File: src/rtl/perf_counter_sampler.sv
// perf_counter_sampler
// Brings one of several free-running event counters into the clk domain on
// request. The counter is read repeatedly until two consecutive reads agree.
// A per-counter upper word counts wrap-arounds, and {ext, sample} is returned.
// Optional feature: define PERF_COUNTER_SAMPLER_CLEAR_EN to add clear_all.
// clear_all zeroes every last_sample/ext pair.
module perf_counter_sampler #(
  parameter int WIDTH        = 32,
  parameter int NUM_COUNTERS = 4,
  parameter int MAX_RETRIES  = 7,
  parameter int EXT_WIDTH    = 32,
  localparam int IDX_W       = (NUM_COUNTERS > 1) ? $clog2(NUM_COUNTERS) : 1
) (
  input  logic                          clk,
  input  logic                          reset,
`ifdef PERF_COUNTER_SAMPLER_CLEAR_EN
  input  logic                          clear_all,
`endif
  input  logic [NUM_COUNTERS*WIDTH-1:0] counter_values,
  input  logic                          read_en,
  input  logic [IDX_W-1:0]              read_index,
  output logic                          busy,
  output logic                          read_valid,
  output logic [EXT_WIDTH+WIDTH-1:0]    read_value,
  output logic                          read_error
);

  localparam int RTY_W = (MAX_RETRIES > 0) ? $clog2(MAX_RETRIES + 1) : 1;
  localparam logic [RTY_W-1:0] RTY_MAX = RTY_W'(MAX_RETRIES);
  localparam logic [IDX_W:0]   NUM_C   = (IDX_W + 1)'(NUM_COUNTERS);

  localparam logic [1:0] S_IDLE   = 2'd0;
  localparam logic [1:0] S_FIRST  = 2'd1;
  localparam logic [1:0] S_SECOND = 2'd2;
  localparam logic [1:0] S_DONE   = 2'd3;

  logic [1:0]           state_reg;
  logic [IDX_W-1:0]     index_reg;
  logic [RTY_W-1:0]     retry_reg;
  logic [WIDTH-1:0]     s1_reg;
  logic [WIDTH-1:0]     last_snap_reg;
  logic [EXT_WIDTH-1:0] ext_snap_reg;
  // Set when a clear landed during this read: the read then must not commit.
  logic                 hold_reg;

  logic [WIDTH-1:0]     cnt_arr  [NUM_COUNTERS];
  logic [WIDTH-1:0]     last_arr [NUM_COUNTERS];
  logic [EXT_WIDTH-1:0] ext_arr  [NUM_COUNTERS];

  logic                 clear_now;
  logic                 index_ok;
  logic [WIDTH-1:0]     raw_value;
  logic                 stable;
  logic                 wrap;
  logic [EXT_WIDTH-1:0] ext_new;
  logic                 commit_en;

`ifdef PERF_COUNTER_SAMPLER_CLEAR_EN
  assign clear_now = clear_all;
`else
  assign clear_now = 1'b0;
`endif

  // index_reg is only loaded with in-range values, so these lookups stay in bounds.
  assign index_ok  = {1'b0, read_index} < NUM_C;
  assign raw_value = cnt_arr[index_reg];
  assign stable    = (raw_value == s1_reg);
  assign wrap      = (s1_reg < last_snap_reg);
  assign ext_new   = ext_snap_reg + EXT_WIDTH'(wrap);
  assign commit_en = (state_reg == S_SECOND) && stable && !hold_reg;

  assign busy       = (state_reg != S_IDLE);
  assign read_valid = (state_reg == S_DONE);

  genvar gi;
  generate
    for (gi = 0; gi < NUM_COUNTERS; gi++) begin : g_cnt
      logic [WIDTH-1:0]     last_reg;
      logic [EXT_WIDTH-1:0] ext_reg;

      assign cnt_arr[gi]  = counter_values[gi*WIDTH +: WIDTH];
      assign last_arr[gi] = last_reg;
      assign ext_arr[gi]  = ext_reg;

      // Per-counter wrap tracking. A clear wins over a same-cycle commit.
      always_ff @(posedge clk) begin
        if (reset || clear_now) begin
          last_reg <= '0;
          ext_reg  <= '0;
        end else if (commit_en && (index_reg == IDX_W'(gi))) begin
          last_reg <= s1_reg;
          ext_reg  <= ext_new;
        end
      end
    end
  endgenerate

  // Read sequencer: accept, read twice until stable (bounded retries), present result.
  always_ff @(posedge clk) begin
    if (reset) begin
      state_reg     <= S_IDLE;
      index_reg     <= '0;
      retry_reg     <= '0;
      s1_reg        <= '0;
      last_snap_reg <= '0;
      ext_snap_reg  <= '0;
      hold_reg      <= 1'b0;
      read_value    <= '0;
      read_error    <= 1'b0;
    end else begin
      case (state_reg)
        S_IDLE: begin
          if (read_en) begin
            retry_reg  <= '0;
            hold_reg   <= clear_now;
            read_error <= 1'b0;
            if (index_ok) begin
              // Snapshot the extension state now: the result is computed against pre-clear values.
              index_reg     <= read_index;
              last_snap_reg <= last_arr[read_index];
              ext_snap_reg  <= ext_arr[read_index];
              state_reg     <= S_FIRST;
            end else begin
              read_value <= '0;
              read_error <= 1'b1;
              state_reg  <= S_DONE;
            end
          end
        end
        S_FIRST: begin
          hold_reg  <= hold_reg | clear_now;
          s1_reg    <= raw_value;
          state_reg <= S_SECOND;
        end
        S_SECOND: begin
          hold_reg <= hold_reg | clear_now;
          if (stable) begin
            read_value <= {ext_new, s1_reg};
            read_error <= 1'b0;
            state_reg  <= S_DONE;
          end else if (retry_reg == RTY_MAX) begin
            read_value <= {ext_snap_reg, raw_value};
            read_error <= 1'b1;
            state_reg  <= S_DONE;
          end else begin
            s1_reg    <= raw_value;
            retry_reg <= retry_reg + 1'b1;
          end
        end
        default: begin
          state_reg <= S_IDLE;
        end
      endcase
    end
  end

endmodule

File: config.mk
export PLATFORM = asap7
export DESIGN_NAME = perf_counter_sampler
export DESIGN_NICKNAME = d
export VERILOG_FILES = /design/src/rtl/perf_counter_sampler.sv
export SDC_FILE = /design/constraint.sdc
export NUM_CORES = 1
export LEC_CHECK = 0
export BUFFER_PORTS_ARGS = -buffer_cell BUFx2_ASAP7_75t_R
export CAP_MARGIN = 20
export CORE_ASPECT_RATIO = 1.75
export CORE_MARGIN = 0.5
export CORE_UTILIZATION = 35
export CORNER = TC
export CTS_BUF_LIST = BUFx16f_ASAP7_75t_R
export DETAILED_ROUTE_END_ITERATION = 6
export PLACE_DENSITY = 0.6
export SLEW_MARGIN = 20
export SYNTH_ARGS = -nofsm -noshare
export SYNTH_HDL_FRONTEND = slang
export SYNTH_SLANG_ARGS = --single-unit
File: constraint.sdc
# times in ps, capacitances in fF
create_clock -name clk -period 470 [get_ports clk]
set_clock_uncertainty 5 [all_clocks]
set_input_delay 94 -clock clk [delete_from_list [all_inputs] [get_ports clk]]
set_output_delay 94 -clock clk [all_outputs]
set_load 1 [all_outputs]
==> results by group, run 1 <==
Synth
  – Post-Syn Area: 362 um^2
  – Area leader, netlist: DFFHQNx1
  – Post-Syn Nets: 2,896
  – YS warnings: 1
  – Unique masters post-synth: 40
  – Synth top area cells: DFFHQNx1, OA211x2, NAND2x1
  – Sequential-to-total area share from yosys stat: 34.2%
  – Mapped Avg Cell Area: 0.131 um^2
  – Synth top area share: 34.2%
  – Mapped Cells: 2,763
  – Yosys reg bits: 424

Detailed routing
  – Mean number of vias per cell: 8.23
  – Routed length on M2: 3.74 mm
  – Final wirelength: 10.6 mm
  – Drt drc: 0
  – WL M4: 679 um
  – Initial DRC Count: 498
  – Vias: 28,200
  – Wire per inst: 3.08 um
  – 1st-pass router iterations: 5
  – M3 routed WL: 5.86 mm
  – Routed Antenna Nets: 0

Timing
  – Setup TNS: -13,747 ps
  – RSZ-0062 raised after global routing: yes
  – Final setup fails: 356
  – Final period util: 111%
  – Setup WS post-layout: -53.5 ps
  – Hold Vio Cnt, Final: 0
  – Worst-Margin Slew: 198 ps
  – Peak Freq: 1.91 GHz
  – Tmin final: 524 ps
  – Max-slew violations: 0
  – Max-slew headroom: 38.2%

Finish
  – Most frequent cells in the layout: DFFHQNx1, OA211x2, INVx1, NAND2x1, BUFx3
  – Layout Area Growth over Synthesis: 17.6%
  – Ant diodes: 0
  – Fillers: 4,954
  – Most common cell after layout, fill and taps aside: DFFHQNx1
  – Nets: 3,233
  – Layout cell share with drive strength beyond 1: 44.4%

Global route
  – GRT Total Usage: 10.8%
  – First-pass GRT wire length: 14.8 mm
  – Pin count of the biggest net entering global routing: 93
  – GRT overflow: 0
  – Number of global-route vias before repair: 24,800

Floorplanning
  – Die ar.: 0.00110 mm^2
  – Die height: 43.5 um
  – Die Width: 25.3 um
  – Starting Density: 35.2%
  – # rows: 157
  – Core area: 0.00103 mm^2
  – Top Ports: 200

Run status
  – Failing checks: setup timing
  – Outcome: finished with violations

Worst setup path
  – Critical path startpoint category: register
  – Worst R2R Setup Slack: -54 ps
  – Crit Path Category: reg2reg
  – Worst Setup SP: index_reg[0]
  – CP arrival: 579 ps
  – R2R Path Start: index_reg[0]
  – Reg2reg end: g_cnt[3].ext_reg[22]
  – CP max FO: 9
  – Worst r2r path cells: 14
  – WP data required: 526 ps
  – CP Capture Type: register

Placed design
  – Placer Congestion: 0.599
  – Post-DP HPWL: 7.20 mm
  – Port Buffers: 199

CTS
  – Cts bufs inserted: 23
  – H-tree depth: 1
  – Clock Latency Late Sink: 80 ps
  – CTS tree: done
  – TritonCTS Sinks: 424
  – CTS max path bufs: 3
  – CTS root buffer: BUFx16f
  – Clock transition at path regs: 20 ps

Pwr
  – Pwr/cell area: 6170 mW/mm^2
  – Final Power: 2.63 mW
  – Peak VDD IR: 0.00295 V
  – Leakage Power: 430 nW

Job
  – Max Cap Viol: 0

Hold path
  – Hold path startpoint: reset
  – Hold Crit Class: in2reg
  – Hold path cells: 2
  – Hold Path End: ext_snap_reg[9]
==> cell usage after synthesis, drive strengths merged <==
cell / number
OR5: 10
OAI21: 13
DFFHQN: 424
OR4: 52
AOI221: 34
AO31: 3
NAND2: 262
INV: 249
AOI21: 11
NOR2: 168
OA31: 1
OA222: 1
BUF: 266
OA22: 11
AO221: 11
OR2: 23
XNOR2: 62
NOR3: 11
OR3: 56
AO22: 104
AOI211: 111
MAJ: 3
AND4: 44
OAI22: 1
AND3: 88
OA21: 12
AO21: 132
AO32: 7
AND5: 9
NAND3: 9
AND2: 142
XOR2: 23
AOI22: 10
OA211: 362
AO211: 38
==> worst max-delay path, stage by stage, from the launching register on <==
cell      delay, ps
DFFHQNx2         61
BUFx6f           28
INVx8            14
BUFx12f          21
BUFx12f          20
AO211x2          29
AO21x1           26
AO221x1          30
OR4x1            40
OR4x1            50
OR5x1            60
BUFx6f           27
NOR2x2           25
BUFx6f           29
AO22x1           26
==> cells by family after synthesis <==
logic type	after synthesis	synth area share, %
AO/OA/AOI/OAI	862	31.3
flip-flops	424	34.2
adder cells (fa/ha/maj)	3	0.109
XOR/XNOR	85	3.77
buffers and inverters	515	8.55
AND/OR/NAND/NOR	874	22.1
==> how the worst max path moves through the flow <==
stage / to
global route: g_cnt[0].ext_reg[1]
global placement: g_cnt[3].ext_reg[4]
CTS: g_cnt[2].ext_reg[17]
floorplan: g_cnt[2].last_reg[25]
finish: g_cnt[3].ext_reg[22]
detailed placement: g_cnt[2].ext_reg[16]
==> repair_timing <==
item                       in CTS  in global routing
setup endpoints to repair     353                355
setup buffers                   9                 28
resized for setup              77                192
pin swaps                      19                 81
gates cloned                   19                 21
hold buffers                    0                  0
==> where the power goes <==
part	switching [mW]	leakage, nW	internal [mW]
combinational	0.353	323	0.337
sequential	0.0333	93.4	1.11
clock	0.399	14.3	0.392
==> layer usage <==
metal | GRT usage [%] | vias to the layer above | part of all wire [%]
M7 | 0 | - | 0
M6 | 0 | 0 | 0
M5 | 1.91 | 0 | 2.7
M4 | 1.12 | 198 | 6.4
M3 | 25.4 | 1493 | 55
M2 | 23.0 | 16000 | 35
M1 | - | 10500 | -
==> final cells by class <==
| type | count | area, um^2 | area share [%] |
|---|---|---|---|
| Multi-Input combinational cell | 1824 | 210 | 49.3 |
| Sequential cell | 424 | 124 | 29.1 |
| Timing Repair Buffer | 578 | 62.3 | 14.6 |
| Inverter | 249 | 11.1 | 2.60 |
| Tap cell | 314 | 9.16 | 2.15 |
| Clock buffer | 26 | 8.34 | 1.96 |
| Clock inverter | 14 | 1.20 | 0.281 |
==> through the flow <==
stage	setup slack [ps]	hold WS, ps	instance area, um^2	util (%)	std cells
finish	-53.5	47.9	426	41.4	3429
CTS	-50.5	38.8	414	40.2	3381
detailed placement	-51.3	52.5	398	38.7	3313
floorplan	-25.2	49.9	365	-	2763
global placement	-47.7	51.7	398	38.7	3313
global route	-61.2	43.5	426	41.4	3429
Power figures use the tool's default switching activity.
==> run 2, diff against run 1 <==
BUFFER_PORTS_ARGS = default   (was -buffer_cell BUFx2_ASAP7_75t_R)
DONT_BUFFER_PORTS = 1   (was default)
PLACE_DENSITY = 0.58   (was 0.6)
==> results by group, run 2 (synthesized netlist as in run 1, its figures left out) <==
Timing
  – Peak Freq: 1.85 GHz (-3.0%)
  – Setup WS post-layout: -69.9 ps (-16.4 ps)
  – Final period util: 115% (+3.5 points)
  – RSZ-0062 raised after global routing: yes
  – Max-slew headroom: -26.1% (-64 points)
  – Tmin final: 540 ps (+16.4 ps)
  – Final setup fails: 357 (+0.28%)
  – Hold Vio Cnt, Final: 0 (unchanged)
  – Max-slew violations: 79 (+79)
  – Worst-Margin Slew: 404 ps (+206 ps)

Detailed routing
  – Final wirelength: 10.9 mm (+3.5%)
  – Vias: 28,000 (-0.61%)
  – Routed Antenna Nets: 0 (unchanged)
  – 1st-pass router iterations: 4 (-1)
  – Wire per inst: 3.39 um (+10%)
  – Mean number of vias per cell: 8.69 (+5.6%)
  – Drt drc: 0 (unchanged)
  – Initial DRC Count: 700 (+41%)

Worst setup path
  – CP Capture Type: register
  – Worst R2R Setup Slack: -70 ps (-16 ps)
  – CP arrival: 598 ps (+19 ps)
  – CP most frequent cell: BUFx6f
  – Reg2reg end: g_cnt[0].ext_reg[16]
  – CP max FO: 7 (-2)
  – Crit Path Category: reg2reg
  – Worst r2r path cells: 14 (unchanged)
  – R2R Path Start: index_reg[0]
  – Slowest stage delay, CP: 66 ps (+5 ps)
  – Crit path cell chain: BUFx6f -> BUFx12f -> BUFx12f -> AND2x4 -> AO21x1 -> XNOR2x2 -> AO221x1 -> OR4x1 -> OR4x1 -> OR5x1 -> BUFx6f -> NOR2x2 -> BUFx6f -> AO22x1
  – WP data required: 528 ps (+3 ps)
  – Slowest-stage cell, CP: DFFHQNx2
  – Critical path startpoint category: register

Pwr
  – Peak VDD IR: 0.00428 V (+45%)
  – Leakage Power: 419 nW (-2.6%)
  – Pwr/cell area: 6290 mW/mm^2 (+2.0%)

Floorplanning
  – Starting Density: 35.2% (unchanged)
  – Die ar.: 0.00110 mm^2 (unchanged)
  – Die Width: 25.3 um (unchanged)
  – Top Ports: 200 (unchanged)
  – Die height: 43.5 um (unchanged)
  – # rows: 157 (unchanged)
  – Core area: 0.00103 mm^2 (unchanged)

Run status
  – Outcome: finished with violations
  – Failing checks: slew limit, setup timing

CTS
  – TritonCTS Sinks: 424 (unchanged)
  – CTS max path bufs: 3 (unchanged)
  – Hold_buf cts: 0 (unchanged)
  – Clock transition at path regs: 18 ps (about the same)
  – H-tree depth: 1 (unchanged)
  – CTS tree: done
  – CTS root buffer: BUFx16f
  – Clock Latency Late Sink: 84 ps (+4 ps)
  – Cts bufs inserted: 24 (+4.3%)

Global route
  – First-pass GRT wire length: 15.1 mm (+1.9%)
  – Number of global-route vias before repair: 24,700 (-0.53%)
  – Pin count of the biggest net entering global routing: 242 (+160%)
  – GRT overflow: 0 (unchanged)
  – GRT Total Usage: 11.0% (+0.23 points)

Finish
  – Fin area: 415 um^2 (-2.5%)
  – Layout Area Growth over Synthesis: 14.7%
  – Most frequent cells in the layout: DFFHQNx1, OA211x2, INVx1, BUFx3, NOR2x1
  – Ant diodes: 0 (unchanged)
  – Most common cell after layout, fill and taps aside: DFFHQNx1
  – Nets: 3,027 (-6.4%)
  – Layout cell share with drive strength beyond 1: 44.1% (-0.27 points)
  – Fin util: 40.4% (-1.0 points)

Hold path
  – Hold Path End: ext_snap_reg[20]
  – Hold path cells: 1 (-1)
  – Hold Crit Class: in2reg
  – Hold path startpoint: reset

Placed design
  – Placer Congestion: 0.593 (-1.1%)
  – Post-DP HPWL: 7.11 mm (-1.3%)
  – Placed Instance Area: 381 um^2 (-4.1%)
  – Port Buffers: 0 (-100%)

Job
  – Max Cap Viol: 0 (unchanged)
[run 2: cell types whose count changed in the layout (fill, tap and decap cells not counted), sizes merged]
| cell | change |
|---|---|
| CKINVDC | +1 |
| INV | +3 |
| BUF | -207 |
[run 2: through the flow]
stage / std cells / hold WS [ps] / total power [mW] / setup slack (ps) / TNS [ps]
after floorplan: 2763 / 49.9 / 1.65 / -25.2 / -1412
after global placement: 3101 / 51.9 / 1.80 / -52.8 / -11730
after detailed placement: 3101 / 52.8 / 1.80 / -58.5 / -12919
after CTS: 3175 / 14.2 / 2.59 / -53.7 / -13892
after global routing: 3226 / 4.43 / 2.66 / -75.7 / -20489
final: 3226 / 13.6 / 2.61 / -69.9 / -17984
[run 2: worst max-delay path, delay by kind of cell (launching register included)]
kind | cells | cell delay, ps
compound gates | 3 | 83
flops | 1 | 66
xor+xnor | 1 | 31
simple gates | 5 | 199
buf+inv | 5 | 129
[run 2: per-layer routing]
| metal | GRT usage, % | vias up | wire [um] |
|---|---|---|---|
| M1 | - | 10100 | - |
| M2 | 22.8 | 16000 | 3650 |
| M3 | 26.0 | 1770 | 6130 |
| M4 | 1.70 | 220 | 868 |
| M5 | 2.04 | 0 | 293 |
| M6 | 0 | 0 | 0 |
| M7 | 0 | - | 0 |
[run 2: worst max path at each step]
stage / from / to / slack [ps]
2_1_floorplan: index_reg[0] / g_cnt[2].last_reg[25] / -25
3_3_place_gp: index_reg[0] / g_cnt[2].last_reg[9] / -53
3_5_place_dp: index_reg[0] / g_cnt[2].last_reg[9] / -59
4_1_cts: index_reg[0] / g_cnt[0].last_reg[17] / -54
5_1_grt: index_reg[0] / g_cnt[0].ext_reg[22] / -76
6_report: index_reg[0] / g_cnt[0].ext_reg[16] / -70
[run 2: final cells by class]
cell class              count  area, um^2
fillers                  4730         613
multi-input cells        1824         215
flip-flops and latches    424         124
repair buffers            371        45.9
inverters                 249        11.0
well taps                 314        9.16
clock buffers              26        8.34
clock inverters            18        1.72
[run 2: timing repair]
item,CTS,global route
pin swaps,23,78
gates cloned,16,34
hold endpoints to repair,0,0
setup endpoints to repair,357,357
setup buffers,14,25
gates resized for setup,88,269
[run 2: power breakdown]
| group | internal, mW | switching [mW] | leakage [nW] |
|---|---|---|---|
| Combinational | 0.325 | 0.334 | 311 |
| Clock | 0.396 | 0.410 | 14.8 |
| Sequential | 1.11 | 0.0344 | 93.4 |
==> run 3, diff against run 2 <==
clock period = 440 ps   (was 470 ps; I/O delays follow)
==> results by group, run 3 (synthesized netlist as in run 1, its figures left out) <==
Floorplanning
  – Core area: 0.00103 mm^2 (unchanged)
  – # rows: 157 (unchanged)
  – Die height: 43.5 um (unchanged)
  – Top Ports: 200 (unchanged)
  – Starting Density: 35.2% (unchanged)
  – Die Width: 25.3 um (unchanged)
  – Die ar.: 0.00110 mm^2 (unchanged)

Worst setup path
  – WP data required: 497 ps (-31 ps)
  – R2R Path Start: index_reg[0]
  – CP max FO: 12 (+5)
  – Worst r2r path cells: 15 (+1)
  – CP arrival: 578 ps (-20 ps)
  – Reg2reg end: g_cnt[3].ext_reg[0]
  – Slowest-stage cell, CP: DFFHQNx2
  – Crit Path Category: reg2reg
  – CP Capture Type: register
  – Crit path cell chain: BUFx6f -> INVx8 -> BUFx12f -> BUFx6f -> AO211x2 -> AO21x1 -> AO22x2 -> OR5x1 -> OR3x2 -> OR5x1 -> BUFx6f -> BUFx3 -> BUFx6f -> NAND2x1 -> OA211x2
  – Critical path startpoint category: register
  – CP most frequent cell: BUFx6f
  – Worst R2R Setup Slack: -81 ps (-11 ps)
  – Slowest stage delay, CP: 61 ps (-5 ps)

Timing
  – Max-slew headroom: 27.6% (+54 points)
  – Final period util: 118% (+3.5 points)
  – Final setup fails: 357 (unchanged)
  – Peak Freq: 1.92 GHz (+3.6%)
  – RSZ-0062 raised after global routing: yes
  – Hold Vio Cnt, Final: 0 (unchanged)
  – Setup WS post-layout: -80.9 ps (-11.0 ps)
  – Tmin final: 521 ps (-19.0 ps)
  – Max-slew violations: 0 (-100%)
  – Worst-Margin Slew: 232 ps (-172 ps)

Job
  – Max Cap Viol: 0 (unchanged)

Run status
  – Outcome: finished with violations
  – Failing checks: setup timing

Finish
  – Nets: 3,038 (+0.36%)
  – Register area: 124 um^2 (about the same)
  – Fillers: 4,735 (+0.11%)
  – Most common cell after layout, fill and taps aside: DFFHQNx1
  – Fin util: 39.4% (-0.98 points)
  – Non-filler cells, final: 3,236 (+0.31%)
  – Area taken by multi-input logic gates: 208 um^2 (-3.3%)
  – Layout Area Growth over Synthesis: 11.9%
  – Ant diodes: 0 (unchanged)
  – Most frequent cells in the layout: DFFHQNx1, OA211x2, BUFx3, NAND2x1, INVx1
  – Layout cell share with drive strength beyond 1: 38.5% (-5.6 points)

Detailed routing
  – Mean number of vias per cell: 8.51 (-2.1%)
  – Routed Antenna Nets: 0 (unchanged)
  – Wire per inst: 3.27 um (-3.6%)
  – Drt drc: 0 (unchanged)
  – Vias: 27,500 (-1.8%)
  – Final wirelength: 10.6 mm (-3.3%)
  – 1st-pass router iterations: 4 (unchanged)
  – Initial DRC Count: 661 (-5.6%)

CTS
  – H-tree depth: 1 (unchanged)
  – Cts bufs inserted: 24 (unchanged)
  – Clock Latency Late Sink: 80 ps (-4 ps)
  – CTS tree: done
  – CTS root buffer: BUFx16f
  – TritonCTS Sinks: 424 (unchanged)
  – CTS max path bufs: 3 (unchanged)
  – Clock transition at path regs: 19 ps (about the same)

Global route
  – GRT overflow: 0 (unchanged)
  – GRT Total Usage: 11.0% (+0.045 points)
  – Number of global-route vias before repair: 24,700 (-0.081%)
  – Pin count of the biggest net entering global routing: 242 (unchanged)
  – First-pass GRT wire length: 15.1 mm (+0.15%)

Pwr
  – Net Sw Frac: 29.7% (-0.063 points)
  – Pwr/cell area: 7000 mW/mm^2 (+11%)
  – Leakage Power: 387 nW (-7.6%)
  – Clock power share: 30.8% (about the same)
  – Sw Pwr: 0.842 mW (+8.2%)
  – Final Power: 2.83 mW (+8.4%)
  – Pint: 1.99 mW (+8.5%)
  – Sequential Power Share: 43.1% (-0.8 points)
  – Peak VDD IR: 0.00385 V (-10%)
  – Combinational share of power: 26.1% (+0.9 points)

Hold path
  – Hold path startpoint: reset
  – Hold Path End: ext_snap_reg[2]
  – Hold path cells: 1 (unchanged)
  – Hold Crit Class: in2reg

Placed design
  – Port Buffers: 0 (unchanged)
  – Post-DP HPWL: 7.39 mm (+3.9%)
  – Placer Congestion: 0.591 (-0.27%)
  – Post-Place Worst Slack: -95.3 ps (-36.8 ps)
  – Inst Count DP: 3,153 (+1.7%)
==> run 3: changes by cell type in the layout (fill, tap and decap cells not counted), moves of 8 or more <==
cell     previous run  this run
BUFx12f            34        20
BUFx3             238       277
AND2x4             12         4
AND2x2            130       138
NAND2x2           100         6
NAND2x1           162       256
AO22x1             26        99
BUFx6f             75        65
AO22x2             78         5
==> run 3: worst max-delay path by stage <==
stage / cells after the start / slack [ps] / from / endpoint
6_report: 15 / -81 / index_reg[0] / g_cnt[3].ext_reg[0]
5_1_grt: 14 / -92 / index_reg[0] / g_cnt[3].ext_reg[0]
4_1_cts: 13 / -75 / index_reg[0] / g_cnt[0].ext_reg[1]
3_5_place_dp: 12 / -95 / index_reg[1] / g_cnt[0].last_reg[15]
3_3_place_gp: 12 / -92 / index_reg[1] / g_cnt[0].last_reg[24]
2_1_floorplan: 13 / -55 / index_reg[0] / g_cnt[2].last_reg[25]
==> run 3: final cells by class <==
class | instances | area share [%]
multi-input cells | 1824 | 51.4
repair buffers | 381 | 10.5
clock inverters | 16 | 0.389
well taps | 314 | 2.26
flip-flops and latches | 424 | 30.5
clock buffers | 27 | 2.14
inverters | 249 | 2.75
repair inverters | 1 | 0.0216
==> run 3: worst max-delay path, delay by kind of cell, from the launching register on <==
family | cells | cell delay [ps]
buf+inv | 7 | 159
simple gates | 4 | 162
compound gates | 4 | 106
flops | 1 | 61
==> run 3: routing by layer <==
layer	global-route usage [%]	routed length (um)
M2	22.5	3540
M3	25.9	5890
M4	1.49	707
M5	3.01	443
M6	0	0
M7	0	0
==> run 3: through the flow <==
step | instance area, um^2 | hold WS, ps | TNS (ps)
CTS | 401 | 6.97 | -21319
detailed placement | 386 | 53.1 | -26369
finish | 405 | 12.5 | -22951
global route | 405 | 5.18 | -26816
global placement | 386 | 52.2 | -25589
floorplan | 364 | 49.9 | -11373
==> run 3: power groups by stage <==
stage	Clock (mW)	Sequential, mW	Combinational [mW]
after floorplan	0	1.26	0.501
after global placement	0	1.26	0.687
after detailed placement	0	1.26	0.691
after CTS	0.877	1.22	0.711
after global routing	0.905	1.22	0.763
final	0.872	1.22	0.741
==> run 3: what timing repair did <==
item | 4_1_cts | 5_1_grt
cloned | 11 | 6
pin swaps | 13 | 5
hold endpoints to repair | 0 | 1
hold buffers | 0 | 1
resized for setup | 72 | 26
endpoints found under the setup margin | 357 | 359
setup buffers | 10 | 9
